==> src/rtl/npu_network_defines.sv <==
// ============================================================================
// Module      : npu_network_defines (package)
// Description : Shared network-interface flit and addressing types.
// Revision    : 1.0 - initial release
// ============================================================================
`default_nettype none

`ifndef PAYLOAD_W
`define PAYLOAD_W 64
`endif
`ifndef VC_ID_W
`define VC_ID_W 2
`endif

package npu_network_defines;

  typedef enum logic [1:0] {
    HEADER = 2'd0,
    BODY   = 2'd1,
    TAIL   = 2'd2,
    HT     = 2'd3
  } flit_type_t;

  typedef enum logic [0:0] {
    TO_CC = 1'b0,
    TO_DC = 1'b1
  } tile_destination_t;

  typedef logic [5:0] tile_address_t;

  typedef logic [`PAYLOAD_W-1:0] flit_body_t;

  typedef struct packed {
    flit_type_t            flit_type;
    logic [`VC_ID_W-1:0]   vc;
    tile_address_t         destination;
    tile_destination_t     core_destination;
  } flit_header_t;

  typedef struct packed {
    flit_header_t header;
    flit_body_t   payload;
  } flit_t;

endpackage

`default_nettype wire

==> src/rtl/packet_flit_slicer.sv <==
// ============================================================================
// Module      : packet_flit_slicer
// Description : Combinational chunk select and flit typing for the segmenter.
// Revision    : 1.0 - initial release
// ============================================================================
`default_nettype none

module packet_flit_slicer
  import npu_network_defines::*;
#(
  parameter int PACKET_BODY_SIZE = 256,
  parameter int FLIT_NUMB        = (PACKET_BODY_SIZE + `PAYLOAD_W - 1) / `PAYLOAD_W,
  parameter int CNT_W            = $clog2(FLIT_NUMB + 1)
) (
  input  logic [PACKET_BODY_SIZE-1:0] body,
  input  logic [CNT_W-1:0]            count,
  output flit_body_t                  payload,
  output flit_type_t                  flit_type
);

  localparam int              c_padded_w = FLIT_NUMB * `PAYLOAD_W;
  localparam int              c_pad_w    = c_padded_w - PACKET_BODY_SIZE;
  localparam logic [CNT_W-1:0] c_last    = CNT_W'(FLIT_NUMB - 1);

  logic [c_padded_w-1:0] w_padded;

  // Zero-extend so the last chunk's unused upper bits read as zero.
  if (c_pad_w > 0) begin : g_pad
    assign w_padded = {{c_pad_w{1'b0}}, body};
  end else begin : g_no_pad
    assign w_padded = body;
  end

  always_comb begin
    payload = '0;
    for (int i = 0; i < FLIT_NUMB; i++) begin
      if (count == CNT_W'(i)) begin
        payload = w_padded[i*`PAYLOAD_W +: `PAYLOAD_W];
      end
    end
  end

  always_comb begin
    if (FLIT_NUMB == 1) begin
      flit_type = HT;
    end else if (count == '0) begin
      flit_type = HEADER;
    end else if (count == c_last) begin
      flit_type = TAIL;
    end else begin
      flit_type = BODY;
    end
  end

endmodule

`default_nettype wire

==> src/rtl/control_unit_packet_to_flit.sv <==
// ============================================================================
// Module      : control_unit_packet_to_flit
// Description : Transmit segmenter: packet in, HEADER/BODY/TAIL/HT flits out.
//               NI_P2F_BACK2BACK_EN enables zero-bubble packet streaming.
// Revision    : 1.0 - initial release
// ============================================================================
`default_nettype none

module control_unit_packet_to_flit
  import npu_network_defines::*;
#(
  parameter int PACKET_BODY_SIZE = 256
) (
  input  logic                        clk,
  input  logic                        reset,
  input  logic                        enable,
  input  logic                        packet_valid,
  input  logic [PACKET_BODY_SIZE-1:0] packet_body,
  input  tile_address_t               packet_destination,
  input  tile_destination_t           packet_core_destination,
  input  logic [`VC_ID_W-1:0]         packet_vc,
  output logic                        cu_packet_ready,
  input  logic                        router_flit_ready,
  output logic                        cu_flit_valid,
  output flit_t                       cu_flit_out
);

  localparam int               c_flit_numb = (PACKET_BODY_SIZE + `PAYLOAD_W - 1) / `PAYLOAD_W;
  localparam int               c_cnt_w     = $clog2(c_flit_numb + 1);
  localparam logic [c_cnt_w-1:0] c_last    = c_cnt_w'(c_flit_numb - 1);
  localparam logic [c_cnt_w-1:0] c_one     = c_cnt_w'(1);

  typedef enum logic [0:0] {
    IDLE = 1'b0,
    SEND = 1'b1
  } state_t;

  state_t                      r_state;
  state_t                      w_state_nxt;
  logic [c_cnt_w-1:0]          r_count;
  logic [c_cnt_w-1:0]          w_count_nxt;
  logic [PACKET_BODY_SIZE-1:0] r_body;
  tile_address_t               r_destination;
  tile_destination_t           r_core_destination;
  logic [`VC_ID_W-1:0]         r_vc;
  logic                        w_load;
  logic                        w_last;
  flit_body_t                  w_payload;
  flit_type_t                  w_flit_type;

  assign w_last = (r_count == c_last);
  assign w_load = packet_valid & cu_packet_ready;

  always_ff @(posedge clk) begin
    if (reset) begin
      r_state            <= IDLE;
      r_count            <= '0;
      r_body             <= '0;
      r_destination      <= '0;
      r_core_destination <= TO_CC;
      r_vc               <= '0;
    end else begin
      r_state <= w_state_nxt;
      r_count <= w_count_nxt;
      if (w_load) begin
        r_body             <= packet_body;
        r_destination      <= packet_destination;
        r_core_destination <= packet_core_destination;
        r_vc               <= packet_vc;
      end
    end
  end

  always_comb begin
    cu_packet_ready = 1'b0;
    cu_flit_valid   = 1'b0;
    w_state_nxt     = r_state;
    w_count_nxt     = r_count;
    case (r_state)
      IDLE: begin
        cu_packet_ready = enable & ~reset;
      end
      SEND: begin
        cu_flit_valid = enable;
`ifdef NI_P2F_BACK2BACK_EN
        // Overlap the next acceptance with the final flit transfer.
        cu_packet_ready = enable & router_flit_ready & w_last & ~reset;
`endif
        if (cu_flit_valid & router_flit_ready) begin
          if (w_last) begin
            w_count_nxt = '0;
            w_state_nxt = IDLE;
          end else begin
            w_count_nxt = r_count + c_one;
          end
        end
      end
      default: begin
        w_state_nxt = IDLE;
      end
    endcase
    if (w_load) begin
      w_state_nxt = SEND;
      w_count_nxt = '0;
    end
  end

  packet_flit_slicer #(
    .PACKET_BODY_SIZE (PACKET_BODY_SIZE),
    .FLIT_NUMB        (c_flit_numb),
    .CNT_W            (c_cnt_w)
  ) u_slicer (
    .body      (r_body),
    .count     (r_count),
    .payload   (w_payload),
    .flit_type (w_flit_type)
  );

  // Flit is driven only while a packet is in flight so the idle bus reads zero.
  always_comb begin
    cu_flit_out = '0;
    if (r_state == SEND) begin
      cu_flit_out.header.flit_type        = w_flit_type;
      cu_flit_out.header.vc               = r_vc;
      cu_flit_out.header.destination      = r_destination;
      cu_flit_out.header.core_destination = r_core_destination;
      cu_flit_out.payload                 = w_payload;
    end
  end

endmodule

`default_nettype wire

==> config.mk <==
export PLATFORM = ihp-sg13g2
export DESIGN_NAME = control_unit_packet_to_flit
export DESIGN_NICKNAME = d
export VERILOG_FILES = /design/src/rtl/npu_network_defines.sv /design/src/rtl/packet_flit_slicer.sv /design/src/rtl/control_unit_packet_to_flit.sv
export SDC_FILE = /design/constraint.sdc
export NUM_CORES = 1
export LEC_CHECK = 0
export ABC_AREA = 1
export BUFFER_PORTS_ARGS = -buffer_cell sg13g2_buf_2
export CORE_UTILIZATION = 50
export CTS_CLUSTER_SIZE = 8
export DETAILED_ROUTE_END_ITERATION = 12
export PLACE_DENSITY_LB_ADDON = 0.12
export SETUP_SLACK_MARGIN = 0.1
export SKIP_CTS_REPAIR_TIMING = 1
export SYNTH_ARGS = -nofsm -noshare
export SYNTH_HDL_FRONTEND = slang
export SYNTH_SLANG_ARGS = --single-unit
export TNS_END_PERCENT = 20
==> constraint.sdc <==
create_clock -name clk -period 1.23 [get_ports clk]
set_input_delay 0 -clock clk [delete_from_list [all_inputs] [get_ports clk]]
set_output_delay 0 -clock clk [all_outputs]
set_load 0.05 [all_outputs]
==> results.sh, run 1 <==
export IMPL_power_density_nw_per_um2=523.0
export IMPL_fin_tns_setup_ps=-3497
export IMPL_insertion_delay_ps=310
export IMPL_cp_required_ps=1230
export IMPL_cpLargestDelayFamily="buffers and inverters"
export IMPL_drv_cap=0
export IMPL_area_delta_synth_final_pct=44.08
export IMPL_syn_area_um2=31720
export IMPL_skew_ps=5.586
export IMPL_nWellTaps=0
export IMPL_ir_worst_vdd_v=0.009703
export IMPL_htree_levels=3
export IMPL_synth_warnings=1
export IMPL_grt_max_degree=9
export IMPL_dp_slack_ps=-49.50
export IMPL_clock_sinks=269
export IMPL_place_hpwl_um=58560
export IMPL_slowest_stage="dfrbpq_2"
export IMPL_hold_worst_slack_ps=-31.66
export IMPL_violations="hold timing, setup timing"
export IMPL_post_dp_cell_area_um2=36670
export IMPL_cp_arrival_ps=1360
export IMPL_cts_tree="built"
export IMPL_die_y_um=286.9
export IMPL_first_global_vias=16100
export IMPL_cp_start_kind="register"
export IMPL_antenna_left=0
export IMPL_antenna_cells=0
export IMPL_start_util_pct=50.55
export IMPL_ys_seq_area_share_pct=41.54
export IMPL_io_buffers=346
export IMPL_status="finished, violations left"
export IMPL_grt_setup_unrepaired="yes"
export IMPL_drtIter0Drc=971
export IMPL_synth_distinct_cells=20
export IMPL_tightest_slew_ps=262.2
export IMPL_syn_instance_count=2076
export IMPL_grt_usage_pct=11.18
export IMPL_crit_type="register to output port"
export IMPL_core_area_um2=62750
export IMPL_cts_buffer_depth=3
export IMPL_slowest_delay_ps=200
export IMPL_cp_max_fo=7
export IMPL_min_period_over_period_pct=110.5
export IMPL_grt_overflow_total=0
export IMPL_max_freq_mhz=735.9
export IMPL_finalSetupViolCount=61
export IMPL_slew_violations=0
export IMPL_route_detailed_drc=0
export IMPL_grt_pass1_wl_um=108700
export IMPL_power_mw=23.91
export IMPL_place_congestion=0.5636
export IMPL_ctsRootBufferMaster="buf_8"
export IMPL_leakage_nw=1492
export IMPL_cp_cell_sequence="buf_1, nor2_2, buf_8, buf_16, buf_16, nand2_2, nand2_1, nor2_1, nor2b_1, buf_8"
export IMPL_relSlewSlack_pct=89.54
export IMPL_design_die_area_um2=82300
export IMPL_drt_wl_total_um=80300
export IMPL_drive_above_1_share_pct=36.54
export IMPL_min_period_ps=1359
export IMPL_fin_area_um2=45700
export IMPL_placement_rows=66
export IMPL_vias=16750
export IMPL_vias_per_cell=5.316
export IMPL_fin_ws_ps=-128.9
export IMPL_fin_nets=3415
export IMPL_wl_per_cell_um=25.49
export IMPL_endpoint_kind="output port"
export IMPL_crit_buf_inv=5
export IMPL_drv_fanout=0
export IMPL_hold_viol=3
export IMPL_dieWidth_um=286.9
export IMPL_yosys_register_bits=269
export IMPL_ios=347
export IMPL_cts_buffers=43
export IMPL_syn_area_per_cell_um2=15.28
export IMPL_antenna_found_initial=0
export IMPL_drtPass1Iterations=4
export IMPL_hp_class="primary input to register"
export IMPL_clk_pin_slew_ps=30
==> registers in the layout, summed over array words and instances, names as in the netlist <==
signal	count
r_body	256
r_destination	6
r_count	3
r_vc	2
r_core_destination	1
r_state	1
==> final cells by class <==
type / instances / area [um^2]
multi-input combinational: 1608 / 15580
timing repair buffer: 936 / 12820
tie: 269 / 1952
inverter: 18 / 123.4
sequential: 269 / 13180
fill: 2812 / 17040
clock buffer: 50 / 2050
==> power breakdown <==
| part | switching, mW | internal, mW |
|---|---|---|
| registers | 0.193 | 12.4 |
| clock network | 2.73 | 5.30 |
| logic | 1.46 | 1.78 |
| total | 4.39 | 19.5 |
==> logic make-up (layout without fill, tap and decap cells) <==
| family | Yosys count | count (layout) | synth area share [%] |
|---|---|---|---|
| buffers and inverters | 198 | 1004 | 10.97 |
| and+or+nand+nor | 1601 | 1601 | 47.26 |
| AOI/OAI and AO/OA | 7 | 7 | 0.2002 |
| DFF | 269 | 269 | 41.54 |
| other | 1 | 269 | 0.02288 |
==> metal layers <==
layer | global-route usage (%) | vias to the layer above | wire (um)
Metal4 | 0.08846 | 2 | 3406
Metal1 | - | 8702 | -
Metal3 | 18.09 | 460 | 33400
Metal5 | 0 | - | 9
Metal2 | 27.38 | 7581 | 43480
==> stage by stage <==
stage	util, %	std cells
global route	72.84	3150
finish	72.84	3150
CTS	61.71	2883
floorplan	-	2344
global placement	58.44	2833
detailed placement	58.44	2833
==> path summary, 6_finish.rpt <==
check                                start                       end  slack [ps]  cells past startpoint
setup reg to reg        r_state$_SDFF_PP0_   r_body[31]$_SDFFE_PP0P_          70                      8
hold / removal            packet_body[218]  r_body[218]$_SDFFE_PP0P_         -30                      4
hold reg to reg   r_body[220]$_SDFFE_PP0P_  r_body[220]$_SDFFE_PP0P_         310                      2
setup / recovery   r_count[2]$_SDFFE_PP0P_           cu_flit_out[47]        -130                     10
==> cell usage after synthesis <==
| library cell | instances | area (um^2) |
|---|---|---|
| a21oi_1 | 6 | 54.43 |
| buf_1 | 33 | 239.5 |
| buf_16 | 28 | 1270 |
| buf_2 | 56 | 508.0 |
| buf_4 | 15 | 217.7 |
| buf_8 | 48 | 1132 |
| dfrbpq_1 | 269 | 13180 |
| inv_1 | 16 | 87.09 |
| inv_2 | 1 | 7.258 |
| inv_8 | 1 | 18.14 |
| nand2_1 | 475 | 3447 |
| nand2_2 | 1 | 10.89 |
| nand3_1 | 193 | 1751 |
| nand3b_1 | 265 | 3366 |
| nor2_1 | 202 | 1466 |
| nor2_2 | 400 | 4355 |
| nor2b_1 | 64 | 580.6 |
| nor3_2 | 1 | 16.33 |
| o21ai_1 | 1 | 9.072 |
| tiehi | 1 | 7.258 |
==> layout by cell type (no fill, tap or decap) <==
cell / netlist / routed
nand3b_1: 265 / 265
nand2_2: 1 / 54
buf_1: 33 / 137
buf_4: 15 / 47
inv_1: 16 / 16
a21oi_1: 6 / 6
buf_8: 48 / 148
dlygate4sd3_1: 0 / 249
nor2b_1: 64 / 15
inv_8: 1 / 2
o21ai_1: 1 / 1
tiehi: 1 / 269
nor2_1: 202 / 160
buf_16: 28 / 54
nor3_2: 1 / 1
dfrbpq_1: 269 / 266
dfrbpq_2: 0 / 3
nand3_1: 193 / 193
nor2_2: 400 / 442
nand2_1: 475 / 422
nor2b_2: 0 / 49
buf_2: 56 / 351
==> tightest hold or removal path, cell delays in order <==
cell	delay, ps
buf_2	60
nand3b_1	100
nand2_1	50
nor2_1	30
(Power assumes the default switching activity.)
==> run 2, diff against run 1 <==
CELL_PAD_IN_SITES_DETAIL_PLACEMENT = 1   (was unset)
CELL_PAD_IN_SITES_GLOBAL_PLACEMENT = 1   (was unset)
CORE_UTILIZATION = 43   (was 50)
GPL_TIMING_DRIVEN = 0   (was unset)
SYNTH_HIERARCHICAL = 1   (was unset)
==> results.sh, run 2 <==
export IMPL_use_metal2_pct=32.89
export IMPL_design_die_area_um2=92590
export IMPL_cts_tree="built"
export IMPL_drv_cap=0
export IMPL_grt_setup_unrepaired="yes"
export IMPL_fin_util_pct=66.36
export IMPL_cp_start_kind="register"
export IMPL_r2r_slack_ps=-300
export IMPL_yosysTopAreaCell="dfrbpq_1"
export IMPL_die_y_um=304.3
export IMPL_metal4_usage_pct=0.4316
export IMPL_antenna_found_initial=0
export IMPL_syn_area_um2=31180
export IMPL_placement_rows=70
export IMPL_cts_buffers=43
export IMPL_drtPass1Iterations=5
export IMPL_fin_cells=3552
export IMPL_hold_viol=2
export IMPL_finalSetupViolCount=324
export IMPL_cp_cell_sequence="nor2_2, nand2_2, buf_8, buf_16, buf_4, buf_8, nor2b_1, nor2_1, nand2_2, nand2_2, inv_2, buf_8"
export IMPL_skew_ps=12.47
export IMPL_largestRegisters="r_body x256, r_destination x6, r_count x3"
export IMPL_antenna_cells=0
export IMPL_route_detailed_drc=0
export IMPL_power_density_nw_per_um2=506.5
export IMPL_fin_tns_setup_ps=-54990
export IMPL_io_buffers=344
export IMPL_cp_arrival_ps=1530
export IMPL_max_freq_mhz=652.1
export IMPL_drv_fanout=0
export IMPL_ys_seq_area_share_pct=42.26
export IMPL_grt_overflow_total=0
export IMPL_fin_nets=3817
export IMPL_drive_above_1_share_pct=26.60
export IMPL_hold_worst_slack_ps=-11.19
export IMPL_htree_levels=3
export IMPL_clk_pin_slew_ps=30
export IMPL_status="finished, violations left"
export IMPL_start_util_pct=43.84
export IMPL_nWellTaps=0
export IMPL_vias=20140
export IMPL_vias_per_cell=5.670
export IMPL_ctsRootBufferMaster="buf_8"
export IMPL_syn_area_per_cell_um2=12.73
export IMPL_first_global_vias=18440
export IMPL_insertion_delay_ps=320
export IMPL_yosysMostFrequentCell="nor2_1"
export IMPL_core_area_um2=71120
export IMPL_crit_type="register to output port"
export IMPL_fill_cells=4933
export IMPL_synth_warnings=4
export IMPL_antenna_left=0
export IMPL_drtIter0Drc=1533
export IMPL_slowest_stage="dfrbpq_2"
export IMPL_final_common_cell="nor2_1"
export IMPL_cp_required_ps=1230
export IMPL_synth_top_area_share_pct=42.26
export IMPL_grt_util_metal3_pct=20.47
export IMPL_yosys_top_cells_count="nor2_1, nand2_1, inv_1"
export IMPL_grt_pass1_wl_um=138500
export IMPL_ios=347
export IMPL_cpLargestDelayFamily="buffers and inverters"
export IMPL_synthFlopType="dfrbpq_1"
export IMPL_grt_usage_pct=13.13
export IMPL_power_mw=23.91
export IMPL_place_congestion=0.5612
export IMPL_tightest_slew_ps=433.2
export IMPL_synth_distinct_cells=22
export IMPL_regMostFlops="r_body"
export IMPL_cp_max_fo=8
export IMPL_leakage_nw=1477
export IMPL_mostFrequentLayoutCells="nor2_1, buf_2, inv_1"
export IMPL_grt_max_degree=9
export IMPL_area_delta_synth_final_pct=51.37
export IMPL_yosys_register_bits=269
export IMPL_largest_reg_flops=256
export IMPL_ir_worst_vdd_v=0.01757
export IMPL_clock_sinks=269
export IMPL_min_period_ps=1534
export IMPL_wl_per_cell_um=32.02
export IMPL_crit_buf_inv=6
export IMPL_slowest_delay_ps=210
export IMPL_drt_wl_total_um=113700
export IMPL_post_place_cells=3245
export IMPL_violations="hold timing, setup timing"
export IMPL_place_hpwl_um=77340
export IMPL_syn_instance_count=2449
export IMPL_endpoint_kind="output port"
export IMPL_grt_busiest_layer="Metal2"
export IMPL_min_period_over_period_pct=124.7
export IMPL_dieWidth_um=304.3
export IMPL_relSlewSlack_pct=82.72
export IMPL_synthTopCellsByArea="dfrbpq_1, nor2_1, nand4_1, nand2_1, inv_1"
export IMPL_hp_class="primary input to register"
export IMPL_cts_buffer_depth=3
export IMPL_slew_violations=0
export IMPL_fin_ws_ps=-303.6
-- run 2: cell count changes in the layout (fill, tap and decap cells not counted), moves of 59 or more --
cell      change
inv_1       +294
nor2b_1      +92
buf_1       +125
nand4_1     +265
nor2b_2      +72
nand2_2      +59
nand3_1     -189
nand3b_1    -265
nor2_1      +428
nand2_1     -121
nor2_2      -365
inv_2        +64
-- run 2: final cells by class --
| type | count | area [um^2] | share of cell area (%) |
|---|---|---|---|
| tie | 269 | 1952 | 4.136 |
| timing repair buffer | 785 | 10640 | 22.54 |
| inverter | 377 | 2185 | 4.628 |
| buffer | 190 | 2814 | 5.962 |
| sequential | 269 | 13190 | 27.93 |
| multi-input combinational | 1612 | 14380 | 30.46 |
| clock buffer | 50 | 2050 | 4.344 |
-- run 2: metal layers --
layer	up-vias	wire length [um]
Metal1	9644	-
Metal2	9655	60950
Metal3	829	45210
Metal4	12	7536
Metal5	-	47
-- run 2: worst reg2reg max path: stages, from the launching register on --
cell	delay, ps
dfrbpq_2	190
buf_8	80
nor2_2	70
buf_8	90
nand3_1	180
inv_4	100
buf_8	90
buf_4	170
buf_8	120
buf_2	120
nor2_1	80
nor2_1	100
-- run 2: logic make-up after synthesis --
| logic type | after synthesis | synth area share (%) |
|---|---|---|
| compound gates | 3 | 0.08728 |
| buf+inv | 567 | 14.17 |
| other cells | 1 | 0.02327 |
| flops | 269 | 42.26 |
| simple gates | 1608 | 43.41 |
| xor+xnor | 1 | 0.04655 |
-- run 2: through the flow --
step | instance area (um^2) | setup WS (ps)
after floorplan | 33130 | 240.2
after detailed placement | 37580 | -732.7
after CTS | 39630 | -1109
after global routing | 47200 | -404.2
final | 47200 | -303.6
after global placement | 36250 | -114.4
-- run 2: worst paths after layout --
path / end / start / cells past startpoint
setup / recovery: cu_flit_out[21] / r_count[1]$_SDFFE_PP0P_ / 12
hold reg to reg: r_body[15]$_SDFFE_PP0P_ / r_body[15]$_SDFFE_PP0P_ / 2
hold / removal: r_body[227]$_SDFFE_PP0P_ / packet_body[227] / 5
setup reg to reg: r_body[219]$_SDFFE_PP0P_ / r_state$_SDFF_PP0_ / 11
-- run 2: where the power goes --
part	switching [mW]	internal [mW]
Sequential	0.150	12.4
Combinational	1.63	1.53
Clock	2.90	5.30
